## src/rtl/dm_port_arbiter.sv

```systemverilog
// Data-memory port arbiter: the CPU owns the single memory port by default;
// a loader/debug master is served when the CPU is idle, or forced in after
// MAX_WAIT consecutive denied cycles at the cost of a one-cycle CPU stall.
module dm_port_arbiter #(
    parameter int ADDR_W   = 12,
    parameter int MAX_WAIT = 4
) (
    input  logic              clk,
    input  logic              rst,
    // CPU datapath side
    input  logic              cpu_req,
    input  logic              cpu_we,
    input  logic [ADDR_W-1:0] cpu_addr,
    input  logic [31:0]       cpu_wdata,
    output logic [31:0]       cpu_rdata,
    output logic              cpu_stall,
    // Loader / debug master side
    input  logic              ld_req,
    input  logic              ld_we,
    input  logic [ADDR_W-1:0] ld_addr,
    input  logic [31:0]       ld_wdata,
    output logic              ld_ack,
    output logic [31:0]       ld_rdata,
    // Data memory side
    output logic              mem_en,
    output logic              mem_we,
    output logic [ADDR_W-1:0] mem_addr,
    output logic [31:0]       mem_wdata,
    input  logic [31:0]       mem_rdata,
    // Statistics
    output logic [15:0]       stall_cnt
);

    typedef enum logic {
        IDLE = 1'b0,
        ACK  = 1'b1
    } state_t;

    localparam logic [3:0] WAIT_LIMIT = 4'(MAX_WAIT);
    // Clears the two byte-offset bits so the memory only ever sees word addresses.
    localparam logic [ADDR_W-1:0] WORD_MASK = {{(ADDR_W-2){1'b1}}, 2'b00};

    state_t      state;
    state_t      state_nxt;
    logic [3:0]  wait_cnt;
    logic [3:0]  wait_cnt_nxt;
    logic        ld_grant;
    logic        cpu_grant;
    logic        wait_expired;

    // Saturating 16-bit increment for the stall statistics counter.
    function automatic logic [15:0] sat_inc16(input logic [15:0] v);
        if (v == 16'hFFFF)
            return v;
        else
            return v + 16'd1;
    endfunction

    // Bounded increment for the loader wait counter; never passes the limit.
    function automatic logic [3:0] wait_inc(input logic [3:0] v, input logic [3:0] lim);
        if (v >= lim)
            return lim;
        else
            return v + 4'd1;
    endfunction

    assign wait_expired = (wait_cnt >= WAIT_LIMIT);

    // Grant decision, memory mux and FSM next state; loader wins only in IDLE.
    always_comb begin
        state_nxt    = state;
        wait_cnt_nxt = wait_cnt;
        ld_grant     = 1'b0;
        cpu_grant    = 1'b0;
        mem_en       = 1'b0;
        mem_we       = 1'b0;
        mem_addr     = '0;
        mem_wdata    = '0;

        ld_grant  = ~rst && (state == IDLE) && ld_req && (~cpu_req || wait_expired);
        cpu_grant = cpu_req && ~ld_grant;

        if (ld_grant) begin
            mem_en    = 1'b1;
            mem_we    = ld_we;
            mem_addr  = ld_addr & WORD_MASK;
            mem_wdata = ld_wdata;
        end else if (cpu_grant) begin
            mem_en    = 1'b1;
            mem_we    = cpu_we;
            mem_addr  = cpu_addr & WORD_MASK;
            mem_wdata = cpu_wdata;
        end

        if (ld_grant || ~ld_req)
            wait_cnt_nxt = 4'd0;
        else if ((state == IDLE) && ld_req && cpu_req)
            wait_cnt_nxt = wait_inc(wait_cnt, WAIT_LIMIT);

        case (state)
            IDLE:    if (ld_grant) state_nxt = ACK;
            ACK:     state_nxt = IDLE;
            default: state_nxt = IDLE;
        endcase
    end

    assign cpu_stall = cpu_req && ld_grant;
    assign cpu_rdata = mem_rdata;

    // State register and wait counter.
    always_ff @(posedge clk) begin
        if (rst) begin
            state    <= IDLE;
            wait_cnt <= 4'd0;
        end else begin
            state    <= state_nxt;
            wait_cnt <= wait_cnt_nxt;
        end
    end

    // Loader acknowledge pulse and read-data capture on the grant edge.
    always_ff @(posedge clk) begin
        if (rst) begin
            ld_ack   <= 1'b0;
            ld_rdata <= 32'd0;
        end else begin
            ld_ack <= ld_grant;
            if (ld_grant && ~ld_we)
                ld_rdata <= mem_rdata;
        end
    end

    // Count every cycle the CPU is held off, saturating at full scale.
    always_ff @(posedge clk) begin
        if (rst)
            stall_cnt <= 16'd0;
        else if (cpu_stall)
            stall_cnt <= sat_inc16(stall_cnt);
    end

endmodule

```

## config.mk

```make
export PLATFORM = asap7
export DESIGN_NAME = dm_port_arbiter
export DESIGN_NICKNAME = d
export VERILOG_FILES = /design/src/rtl/dm_port_arbiter.sv
export SDC_FILE = /design/constraint.sdc
export NUM_CORES = 1
export LEC_CHECK = 0
export ABC_AREA = 1
export ABC_CLOCK_PERIOD_IN_PS = 305
export BUFFER_PORTS_ARGS = -buffer_cell BUFx2_ASAP7_75t_R
export CAP_MARGIN = 20
export CORE_ASPECT_RATIO = 1.1
export CORE_MARGIN = 2
export CORE_UTILIZATION = 43
export CORNER = TC
export DETAILED_ROUTE_END_ITERATION = 6
export GPL_ROUTABILITY_DRIVEN = 0
export PLACE_DENSITY = 0.82
export SYNTH_ARGS = -nofsm -noshare
export SYNTH_HDL_FRONTEND = slang
export SYNTH_SLANG_ARGS = --single-unit
```

## constraint.sdc

```tcl
# times in ps, capacitances in fF
create_clock -name clk -period 305 [get_ports clk]
set_input_delay 61 -clock clk [delete_from_list [all_inputs] [get_ports clk]]
set_output_delay 61 -clock clk [all_outputs]
set_load 5 [all_outputs]
```

# Word level (Yosys, flattened, before mapping)
# Cells that the tools add are included.
# W data, S select, Z words.
[word_totals] inputBits=126 reg_bits=54 wordCells=39
[classes] muxes=11 n_bitwise=7 n_reduce_logical=12 add_sub_neg=2 n_eq_ne=1 n_lt_le_gt_ge=1
[ops] operator="$mux W32" n=2
[ops] operator="$mux W12" n=2
[ops] operator="$add A16 B1 Y16 const B" n=1
[ops] operator="$eq A16 B16 Y1 const B" n=1
[ops] operator="$logic_and A1 B1 Y1" n=8
[ops] operator="$not A1 Y1" n=7
[ops] operator="$mux W1" n=5
[ops] operator="$add A4 B1 Y4 const B" n=1
[ops] operator="$ge A4 B3 Y1 const B" n=1
[ops] operator="$mux W4" n=1
[ops] operator="$logic_or A1 B1 Y1" n=2
[ops] operator="$pmux W1 S2" n=1
[ops] operator="$reduce_and A2 Y1" n=1
[ops] operator="$reduce_or A2 Y1" n=1

# Longest topological paths before layout
# Gate-level depths: netlist of run 1.
[depth] depth_word=8 mapped_depth=8 depth_no_buf=8

# Worst setup path after synthesis of run 1
# OpenSTA, ideal clock, no wires.
[synth_path] kind="reg2out" from="reg state" to="out mem_addr[10]" required_time_ps=244.0 path_buffers=1 arrival_ps=216.5 slack_ps=27.5 path_stages_with_launch=7 cell_sequence="DFFHQNx1 -> NAND2x2 -> NOR2x2 -> NAND2x2 -> AND2x2 -> BUFx2 -> AO32x1"
[synth_between] elab_chain_cells=8
[synth_rtl] element="start, declared" line="43" text="state_t state;"
[synth_rtl] element="start signal, assigned" line="116" text="state <= state_nxt;"
[synth_rtl] element="$not A1 Y1 *"
[synth_rtl] element="$logic_and A1 B1 Y1 * (3 in series)" line="80" text="ld_grant = ~rst && (state == IDLE) && ld_req && (~cpu_req || wait_expired);"
[synth_rtl] element="$not A1 Y1" line="81" text="cpu_grant = cpu_req && ~ld_grant;"
[synth_rtl] element="$logic_and A1 B1 Y1" line="81"
[synth_rtl] element="$mux W12" line="88" text="end else if (cpu_grant) begin"
[synth_rtl] element="$mux W12 *" line="83" text="if (ld_grant) begin"
[synth_rtl] element="end, declared" line="27" text="output logic [ADDR_W-1:0] mem_addr,"
# Mark *: on every way between the ends. The rest lies on a longest branch, timed or not.

# Final worst setup path of run 1
[layout_path] from="reg state" to="out mem_addr[3]"
# Same word-level chain as after synthesis.

==> results of run 1 <==
## synth_stat cells
cell	n	share of area [%]
INVx1	60	5.8
BUFx2	53	8.5
DFFHQNx1	53	34
AO32x1	42	11
AOI21x1	41	11
OAI21x1	34	8.7
NOR2x1	26	5.0
NAND2x1	11	2.1
AO21x1	10	1.9
AND2x2	9	1.7
AND3x1	7	1.3
OA21x2	7	1.6
AND2x4	4	1.3
BUFx6f	3	0.96
NAND2x2	3	0.96
NOR2x2	3	0.96
BUFx4f	2	0.51
BUFx5	2	0.51
XOR2x2	2	0.71
AND4x1	1	0.22
AOI211x1	1	0.39
INVx2	1	0.13
NAND3x1	1	0.35
NAND3x2	1	0.64
OR2x2	1	0.19
TIELOx1	1	0.096
## final cells by class
class | count | area share, %
Timing Repair Buffer | 269 | 33.1
Sequential cell | 53 | 23.6
Multi-Input combinational cell | 205 | 34.7
Tap cell | 78 | 3.48
Clock buffer | 7 | 0.847
Tie cell | 2 | 0.134
Inverter | 61 | 4.15
## cell families (layout without fill, tap and decap cells)
group,Yosys count,after routing,synth area share [%]
AND/OR/NAND/NOR,67,68,14.8
flip-flops,53,53,34.0
buffers and inverters,121,337,16.4
other,1,2,0.0963
XOR/XNOR,2,2,0.706
AO/OA/AOI/OAI,135,135,33.9
## metal layers
| metal | up-vias | wire length (um) | part of all wire, % | global-route usage [%] |
|---|---|---|---|---|
| M7 | - | 0 | 0 | 0 |
| M6 | 0 | 0 | 0 | 0 |
| M5 | 0 | 105 | 6.5 | 3.32 |
| M4 | 100 | 275 | 17 | 6.77 |
| M3 | 411 | 691 | 43 | 16.5 |
| M2 | 2168 | 534 | 33 | 17.2 |
| M1 | 1678 | - | - | - |
## through the flow
step	setup WS [ps]	util, %	total power (uW)
detailed placement	-0.101	60.9	370
global placement	1.99	60.9	369
global route	-56.7	63.9	476
CTS	-40.1	63.2	460
finish	-43.9	63.9	462
floorplan	27.5	-	316
## critical path, stage by stage, from the launching register on
cell	delay, ps
DFFHQNx1	66
NAND2x2	22
NOR2x2	16
NAND2x2	17
AND2x2	30
BUFx12f	20
AO32x1	28
BUFx3	26
## state kept, by name, indices dropped and copies added, names as in the netlist
register,flops
stall_cnt,16
wait_cnt,3
state,1
ld_ack,1
ld_rdata,32
## power groups by stage
stage | Sequential (uW) | Clock, uW | Combinational, uW
2_1_floorplan | 223 | 0 | 93.0
4_1_cts | 214 | 90.3 | 157
6_report | 213 | 88.1 | 160
5_1_grt | 214 | 96.5 | 166
3_5_place_dp | 223 | 0 | 147
3_3_place_gp | 223 | 0 | 146
## what timing repair did
item | CTS | global route
cloned | 0 | 5
pin swaps | 4 | 6
setup endpoints to repair | 44 | 64
resized for setup | 58 | 11
setup buffers | 7 | 2
## final timing paths
path | startpoint | end
setup / recovery | state | mem_addr[3]
hold / removal | mem_rdata[17] | ld_rdata[17]
setup reg to reg | state | ld_rdata[26]
hold reg to reg | ld_rdata[2] | ld_rdata[2]
==> impl_metrics.env, run 1 <==
export IMPL_ys_ff_latch=53
export IMPL_antennaDiodeCount=0
export IMPL_die_area_um2=204
export IMPL_synth_area_um2=45.4
export IMPL_seq_power_share_pct=46.2
export IMPL_cp_arrival_ps=288
export IMPL_grt_overflow_total=0
export IMPL_worst_r2r_path_depth=9
export IMPL_synthToLayoutAreaGrowth_pct=44.0
export IMPL_hold_violations=0
export IMPL_cp_end_kind="primary output"
export IMPL_initial_core_util_pct=44.4
export IMPL_place_inst=657
export IMPL_clock_skew_ps=6.06
export IMPL_wire_per_inst_um=2.38
export IMPL_fin_crit_ps=349
export IMPL_path_clk_slew_ps=46
export IMPL_slew_limit_headroom_pct=65.5
export IMPL_seq_area_frac_synth_pct=34.0
export IMPL_grt_pass1_wl_mm=2.31
export IMPL_postCtsHoldBufs=0
export IMPL_yosysWarningCount=1
export IMPL_cts_sinks=53
export IMPL_yosysUniqueCellTypes=26
export IMPL_worstHoldPathCells=3
export IMPL_finalNonFillerCells=675
export IMPL_p_int_uw=306
export IMPL_rsz0062_at_grt="true"
export IMPL_post_dp_cell_area_um2=62.3
export IMPL_cts_tree="done"
export IMPL_first_pass_iters=4
export IMPL_postSynthCellCount=379
export IMPL_drt_initial_drc_count=76
export IMPL_min_period_over_period_pct=114
export IMPL_setup_slack_ps=-43.9
export IMPL_timing_hold_ws_ps=18.0
export IMPL_clock_latency_ps=59
export IMPL_htree_num_levels=2
export IMPL_worst_pin_slew_ps=110
export IMPL_required_ps=244
export IMPL_die_width_um=13.8
export IMPL_grt_pass1_vias=3949
export IMPL_violations="setup timing"
export IMPL_p_leak_uw=0.0603
export IMPL_dpl_hpwl_mm=1.35
export IMPL_setup_viol=43
export IMPL_ant_nets=0
export IMPL_n_fill_cell=516
export IMPL_cp_max_fo=5
export IMPL_critPathLaunchType="flip-flop"
export IMPL_fin_area_um2=65.4
export IMPL_comb_power_share_pct=34.7
export IMPL_ctsRootBufferMaster="BUFx2"
export IMPL_fmax_mhz=2870
export IMPL_multiInputGateArea_um2=22.7
export IMPL_max_cap_viol_count=0
export IMPL_final_cell_mix="BUFx2 (209), INVx1 (58), DFFHQNx1 (53), BUFx3 (53), AO32x1 (42)"
export IMPL_layout_drive_gt1_share_pct=52.1
export IMPL_drt_total_wl_mm=1.61
export IMPL_grt_max_degree=43
export IMPL_pwr_density_cell_nw_per_um2=7060
export IMPL_core_um2=102
export IMPL_clk_path_buf_depth=2
export IMPL_clockPowerShare_pct=19.1
export IMPL_rows=39
export IMPL_gr_usage_all_layers_pct=8.88
export IMPL_cts_made_buffers=5
export IMPL_netSwitchingPower_uw=156
export IMPL_ir_drop_uv=2500
export IMPL_vias=4357
export IMPL_drc=0
export IMPL_setup_worst_path_class="flip-flop to primary output"
export IMPL_final_common_cell="BUFx2"
export IMPL_seqCellArea_um2=15.5
export IMPL_r2r_slack_ps=9
export IMPL_drv_slew=0
export IMPL_portBuffers=247
export IMPL_syn_avg_cell_area_um2=0.120
export IMPL_status="finished with violations"
export IMPL_vias_per_cell=6.45
export IMPL_io_pins=254
export IMPL_die_height_um=14.8
export IMPL_hp_class="primary input to flip-flop"
export IMPL_layout_nets=723
export IMPL_swShare_pct=33.8
export IMPL_tns_ps=-1641
No activity file was read; power rests on OpenSTA's default activity.
==> run 2, diff against run 1 <==
Settings changed: ABC_CLOCK_PERIOD_IN_PS 305 to 380, GPL_ROUTABILITY_DRIVEN 0 to not set.
Clock period 305 ps to 380 ps, I/O delays scaled along.
==> impl_metrics.env, run 2 (same netlist as run 1, synthesis figures left out) <==
export IMPL_layout_nets=710
export IMPL_grt_overflow_total=0
export IMPL_gr_usage_all_layers_pct=8.69
export IMPL_min_period_over_period_pct=97.4
export IMPL_postCtsHoldBufs=0
export IMPL_post_place_ws_ps=27.3
export IMPL_required_ps=304
export IMPL_drc=0
export IMPL_ir_drop_uv=2030
export IMPL_max_cap_viol_count=0
export IMPL_final_cell_mix="BUFx2 (252), INVx1 (59), DFFHQNx1 (53), AO32x1 (42), AOI21x1 (41)"
export IMPL_htree_num_levels=2
export IMPL_vias_per_cell=6.40
export IMPL_rows=39
export IMPL_tns_ps=0
export IMPL_setup_worst_path_class="flip-flop to primary output"
export IMPL_rsz0062_at_grt="true"
export IMPL_drt_total_wl_mm=1.54
export IMPL_final_common_cell="BUFx2"
export IMPL_initial_core_util_pct=44.4
export IMPL_slew_limit_headroom_pct=57.4
export IMPL_final_util_pct=61.4
export IMPL_largest_reg_flops=32
export IMPL_r2r_slack_ps=80
export IMPL_p_leak_uw=0.0551
export IMPL_largest_register="ld_rdata"
export IMPL_drt_initial_drc_count=102
export IMPL_n_fill_cell=569
export IMPL_vias=4241
export IMPL_cp_max_fo=42
export IMPL_ctsRootBufferMaster="BUFx2"
export IMPL_hold_violations=0
export IMPL_critPathLaunchType="flip-flop"
export IMPL_drv_slew=0
export IMPL_gp_congestion=0.568
export IMPL_layout_drive_gt1_share_pct=50.8
export IMPL_worst_pin_slew_ps=136
export IMPL_cp_arrival_ps=294
export IMPL_cts_sinks=53
export IMPL_clk_path_buf_depth=2
export IMPL_timing_hold_ws_ps=31.8
export IMPL_ant_nets=0
export IMPL_clock_latency_ps=58
export IMPL_total_power_uw=362
export IMPL_cts_tree="done"
export IMPL_die_width_um=13.8
export IMPL_setup_viol=0
export IMPL_grt_max_degree=65
export IMPL_clock_skew_ps=5.69
export IMPL_first_pass_iters=4
export IMPL_pwr_density_cell_nw_per_um2=5770
export IMPL_fmax_mhz=2700
export IMPL_grt_pass1_vias=3887
export IMPL_io_pins=254
export IMPL_grt_pass1_wl_mm=2.26
export IMPL_die_area_um2=204
export IMPL_die_height_um=14.8
export IMPL_cp_end_kind="primary output"
export IMPL_antennaDiodeCount=0
export IMPL_hp_class="primary input to flip-flop"
export IMPL_setup_slack_ps=9.86
export IMPL_reg_top3="ld_rdata x32, stall_cnt x16, wait_cnt x3"
export IMPL_status="finished, final reports clean"
export IMPL_portBuffers=247
export IMPL_core_um2=102
export IMPL_multiInputGateArea_um2=22.5
export IMPL_fin_crit_ps=370
export IMPL_path_clk_slew_ps=48
export IMPL_seqCellArea_um2=15.5
export IMPL_dpl_hpwl_mm=1.34
export IMPL_synthToLayoutAreaGrowth_pct=38.3
export IMPL_wire_per_inst_um=2.32
export IMPL_cts_made_buffers=5
==> run 2: cell types whose count changed in the layout (fill, tap and decap cells not counted), moves of 2 or more <==
| cell | delta |
|---|---|
| BUFx2 | +43 |
| BUFx3 | -45 |
| BUFx6f | -5 |
| BUFx12f | -2 |
==> run 2: final cells by class <==
type | count | share of cell area [%]
Clock buffer | 7 | 0.882
Clock inverter | 1 | 0.116
Inverter | 61 | 4.30
Multi-Input combinational cell | 204 | 35.8
Sequential cell | 53 | 24.6
Tap cell | 78 | 3.62
Tie cell | 2 | 0.139
Timing Repair Buffer | 257 | 30.6
==> run 2: through the flow <==
stage	std cells	cell area (um2)
2_1_floorplan	380	45.5
3_3_place_gp	652	61.8
3_5_place_dp	652	61.8
4_1_cts	661	62.5
5_1_grt	663	62.8
6_report	663	62.8
==> run 2: critical path, cell delays in order, from the launching register on <==
cell,delay (ps)
DFFHQNx1,65
NAND2x2,22
NOR2x2,16
NAND2x2,16
AND2x2,25
BUFx12f,22
AO32x1,31
BUFx2,29
==> run 2: per-layer routing <==
layer	up-vias	GRT usage (%)	wire length, um
M1	1652	-	-
M2	2113	16.0	506
M3	375	16.3	648
M4	101	7.13	276
M5	0	3.43	108
M6	0	0	0
M7	-	0	0
==> run 2: power by group <==
group | switching, uW | internal (uW) | leakage [uW] | total (uW)
combinational | 70.3 | 47.3 | 0.0428 | 118
sequential | 2.65 | 169 | 0.0117 | 171
clock | 51.3 | 21.9 | 0.000622 | 73.2
==> run 2: repair_timing <==
item / CTS / global route
setup buffers: 1 / 2
setup endpoints to repair: 7 / 42
pin swaps: 1 / 3
resized for setup: 1 / 2
==> run 2: final timing paths <==
path                       from             to  cells after the start
hold reg to reg    ld_rdata[29]   ld_rdata[29]                      1
hold / removal    mem_rdata[16]   ld_rdata[16]                      3
setup / recovery          state  mem_wdata[12]                      7
setup reg to reg   stall_cnt[0]   stall_cnt[0]                      8
==> run 3, diff against run 2 <==
Settings changed: ABC_CLOCK_PERIOD_IN_PS 380 to 410.
Clock period 380 ps to 410 ps, I/O delays scaled along.
==> impl_metrics.env, run 3 (same netlist as run 1, synthesis figures left out) <==
export IMPL_largest_register="ld_rdata"
export IMPL_final_cell_mix="BUFx2 (253), INVx1 (59), DFFHQNx1 (53), AO32x1 (42), AOI21x1 (41)"
export IMPL_die_area_um2=204
export IMPL_fmax_mhz=2590
export IMPL_grt_overflow_total=0
export IMPL_layout_drive_gt1_share_pct=50.4
export IMPL_final_util_pct=60.9
export IMPL_cts_made_buffers=5
export IMPL_synthToLayoutAreaGrowth_pct=37.2
export IMPL_r2r_start="stall_cnt[0]"
export IMPL_first_pass_iters=4
export IMPL_setup_viol=0
export IMPL_grt_pass1_vias=3933
export IMPL_place_inst=651
export IMPL_final_common_cell="BUFx2"
export IMPL_clock_latency_ps=59
export IMPL_max_cap_viol_count=0
export IMPL_dpl_hpwl_mm=1.35
export IMPL_drv_slew=0
export IMPL_tns_ps=0
export IMPL_drc=0
export IMPL_portBuffers=247
export IMPL_cp_arrival_ps=304
export IMPL_cp_end_kind="primary output"
export IMPL_hold_violations=0
export IMPL_layout_nets=706
export IMPL_status="finished, final reports clean"
export IMPL_finalNonFillerCells=659
export IMPL_clk_path_buf_depth=2
export IMPL_vias_per_cell=6.41
export IMPL_cts_sinks=53
export IMPL_hold_start="mem_rdata[19]"
export IMPL_core_um2=102
export IMPL_crit_start="state"
export IMPL_die_width_um=13.8
export IMPL_cp_max_fo=42
export IMPL_ctsRootBufferMaster="BUFx2"
export IMPL_critPathLaunchType="flip-flop"
export IMPL_gr_usage_all_layers_pct=8.74
export IMPL_rsz0062_at_grt="false"
export IMPL_reg_top3="ld_rdata x32, stall_cnt x16, wait_cnt x3"
export IMPL_rows=39
export IMPL_initial_core_util_pct=44.4
export IMPL_htree_num_levels=2
export IMPL_drt_total_wl_mm=1.55
export IMPL_die_height_um=14.8
export IMPL_worst_pin_slew_ps=131
export IMPL_cts_tree="done"
export IMPL_setup_worst_path_class="flip-flop to primary output"
export IMPL_fin_area_um2=62.3
export IMPL_drt_initial_drc_count=87
export IMPL_fin_crit_ps=386
export IMPL_p_leak_uw=0.0542
export IMPL_antennaDiodeCount=0
export IMPL_gp_congestion=0.567
export IMPL_n_fill_cell=537
export IMPL_ant_nets=0
export IMPL_pwr_density_cell_nw_per_um2=5360
export IMPL_io_pins=254
export IMPL_clock_skew_ps=5.85
export IMPL_total_power_uw=334
export IMPL_hp_class="primary input to flip-flop"
export IMPL_vias=4225
export IMPL_grt_pass1_wl_mm=2.27
export IMPL_cts_setup_buffers=0
export IMPL_path_clk_slew_ps=48
export IMPL_ir_drop_uv=1860
export IMPL_post_dp_cell_area_um2=61.6
export IMPL_slew_limit_headroom_pct=58.9
export IMPL_largest_reg_flops=32
export IMPL_grt_max_degree=65
export IMPL_min_period_over_period_pct=94.1
export IMPL_wire_per_inst_um=2.35
export IMPL_required_ps=328
[run 3: changes by cell type in the layout (fill, tap and decap cells not counted)]
cell	change
BUFx12f	-1
BUFx2	+1
AND2x2	-1
BUFx3	-4
AND2x4	+1
[run 3: layout make-up]
class	count	area (um2)	share of cell area [%]
Sequential cell	53	15.5	24.8
Multi-Input combinational cell	204	22.5	36.1
Tie cell	2	0.0875	0.140
Clock inverter	1	0.0729	0.117
Inverter	61	2.70	4.33
Tap cell	78	2.27	3.65
Clock buffer	7	0.554	0.889
Timing Repair Buffer	253	18.6	29.9
[run 3: critical path, stage by stage (launching register included)]
cell and delay [ps]:
DFFHQNx1 66, NAND2x2 25, NOR2x2 18, NAND2x2 19, AND2x4 44, AO32x1 38, BUFx2 31
[run 3: stage by stage]
stage | setup WS (ps) | hold slack (ps)
after floorplan | 92.2 | 51.4
after global placement | 30.0 | 52.7
after detailed placement | 25.7 | 53.1
after CTS | 21.5 | 36.6
after global routing | 10.6 | 34.2
final | 24.1 | 38.0
[run 3: timing repair]
| item | in CTS | in global routing |
|---|---|---|
| endpoints found under the setup margin | 1 | 0 |
| endpoints found under the hold margin | 0 | 0 |
| gates resized for setup | 1 | 0 |
| hold buffers | 0 | 0 |
[run 3: per-layer routing]
metal  GRT usage (%)  vias to the layer above  wire length [um]  part of all wire [%]
M2              16.2                     2098               506                    33
M7                 0                        -                 0                     0
M6                 0                        0                 0                     0
M3              16.6                      377               661                    43
M5              3.20                        0               104                   6.7
M1                 -                     1644                 -                     -
M4              7.12                      106               278                    18
[run 3: final timing paths]
check	end	slack [ps]	cells after the start
setup / recovery	mem_wdata[31]	24	6
setup reg to reg	stall_cnt[0]	113	8
hold / removal	ld_rdata[19]	38	3
hold reg to reg	ld_rdata[0]	51	1
[run 3: power breakdown]
group          switching, uW  total, uW  internal [uW]
combinational           64.9        107           42.5
clock                   47.3       67.6           20.3
sequential              2.47        159            156
total                    115        334            219
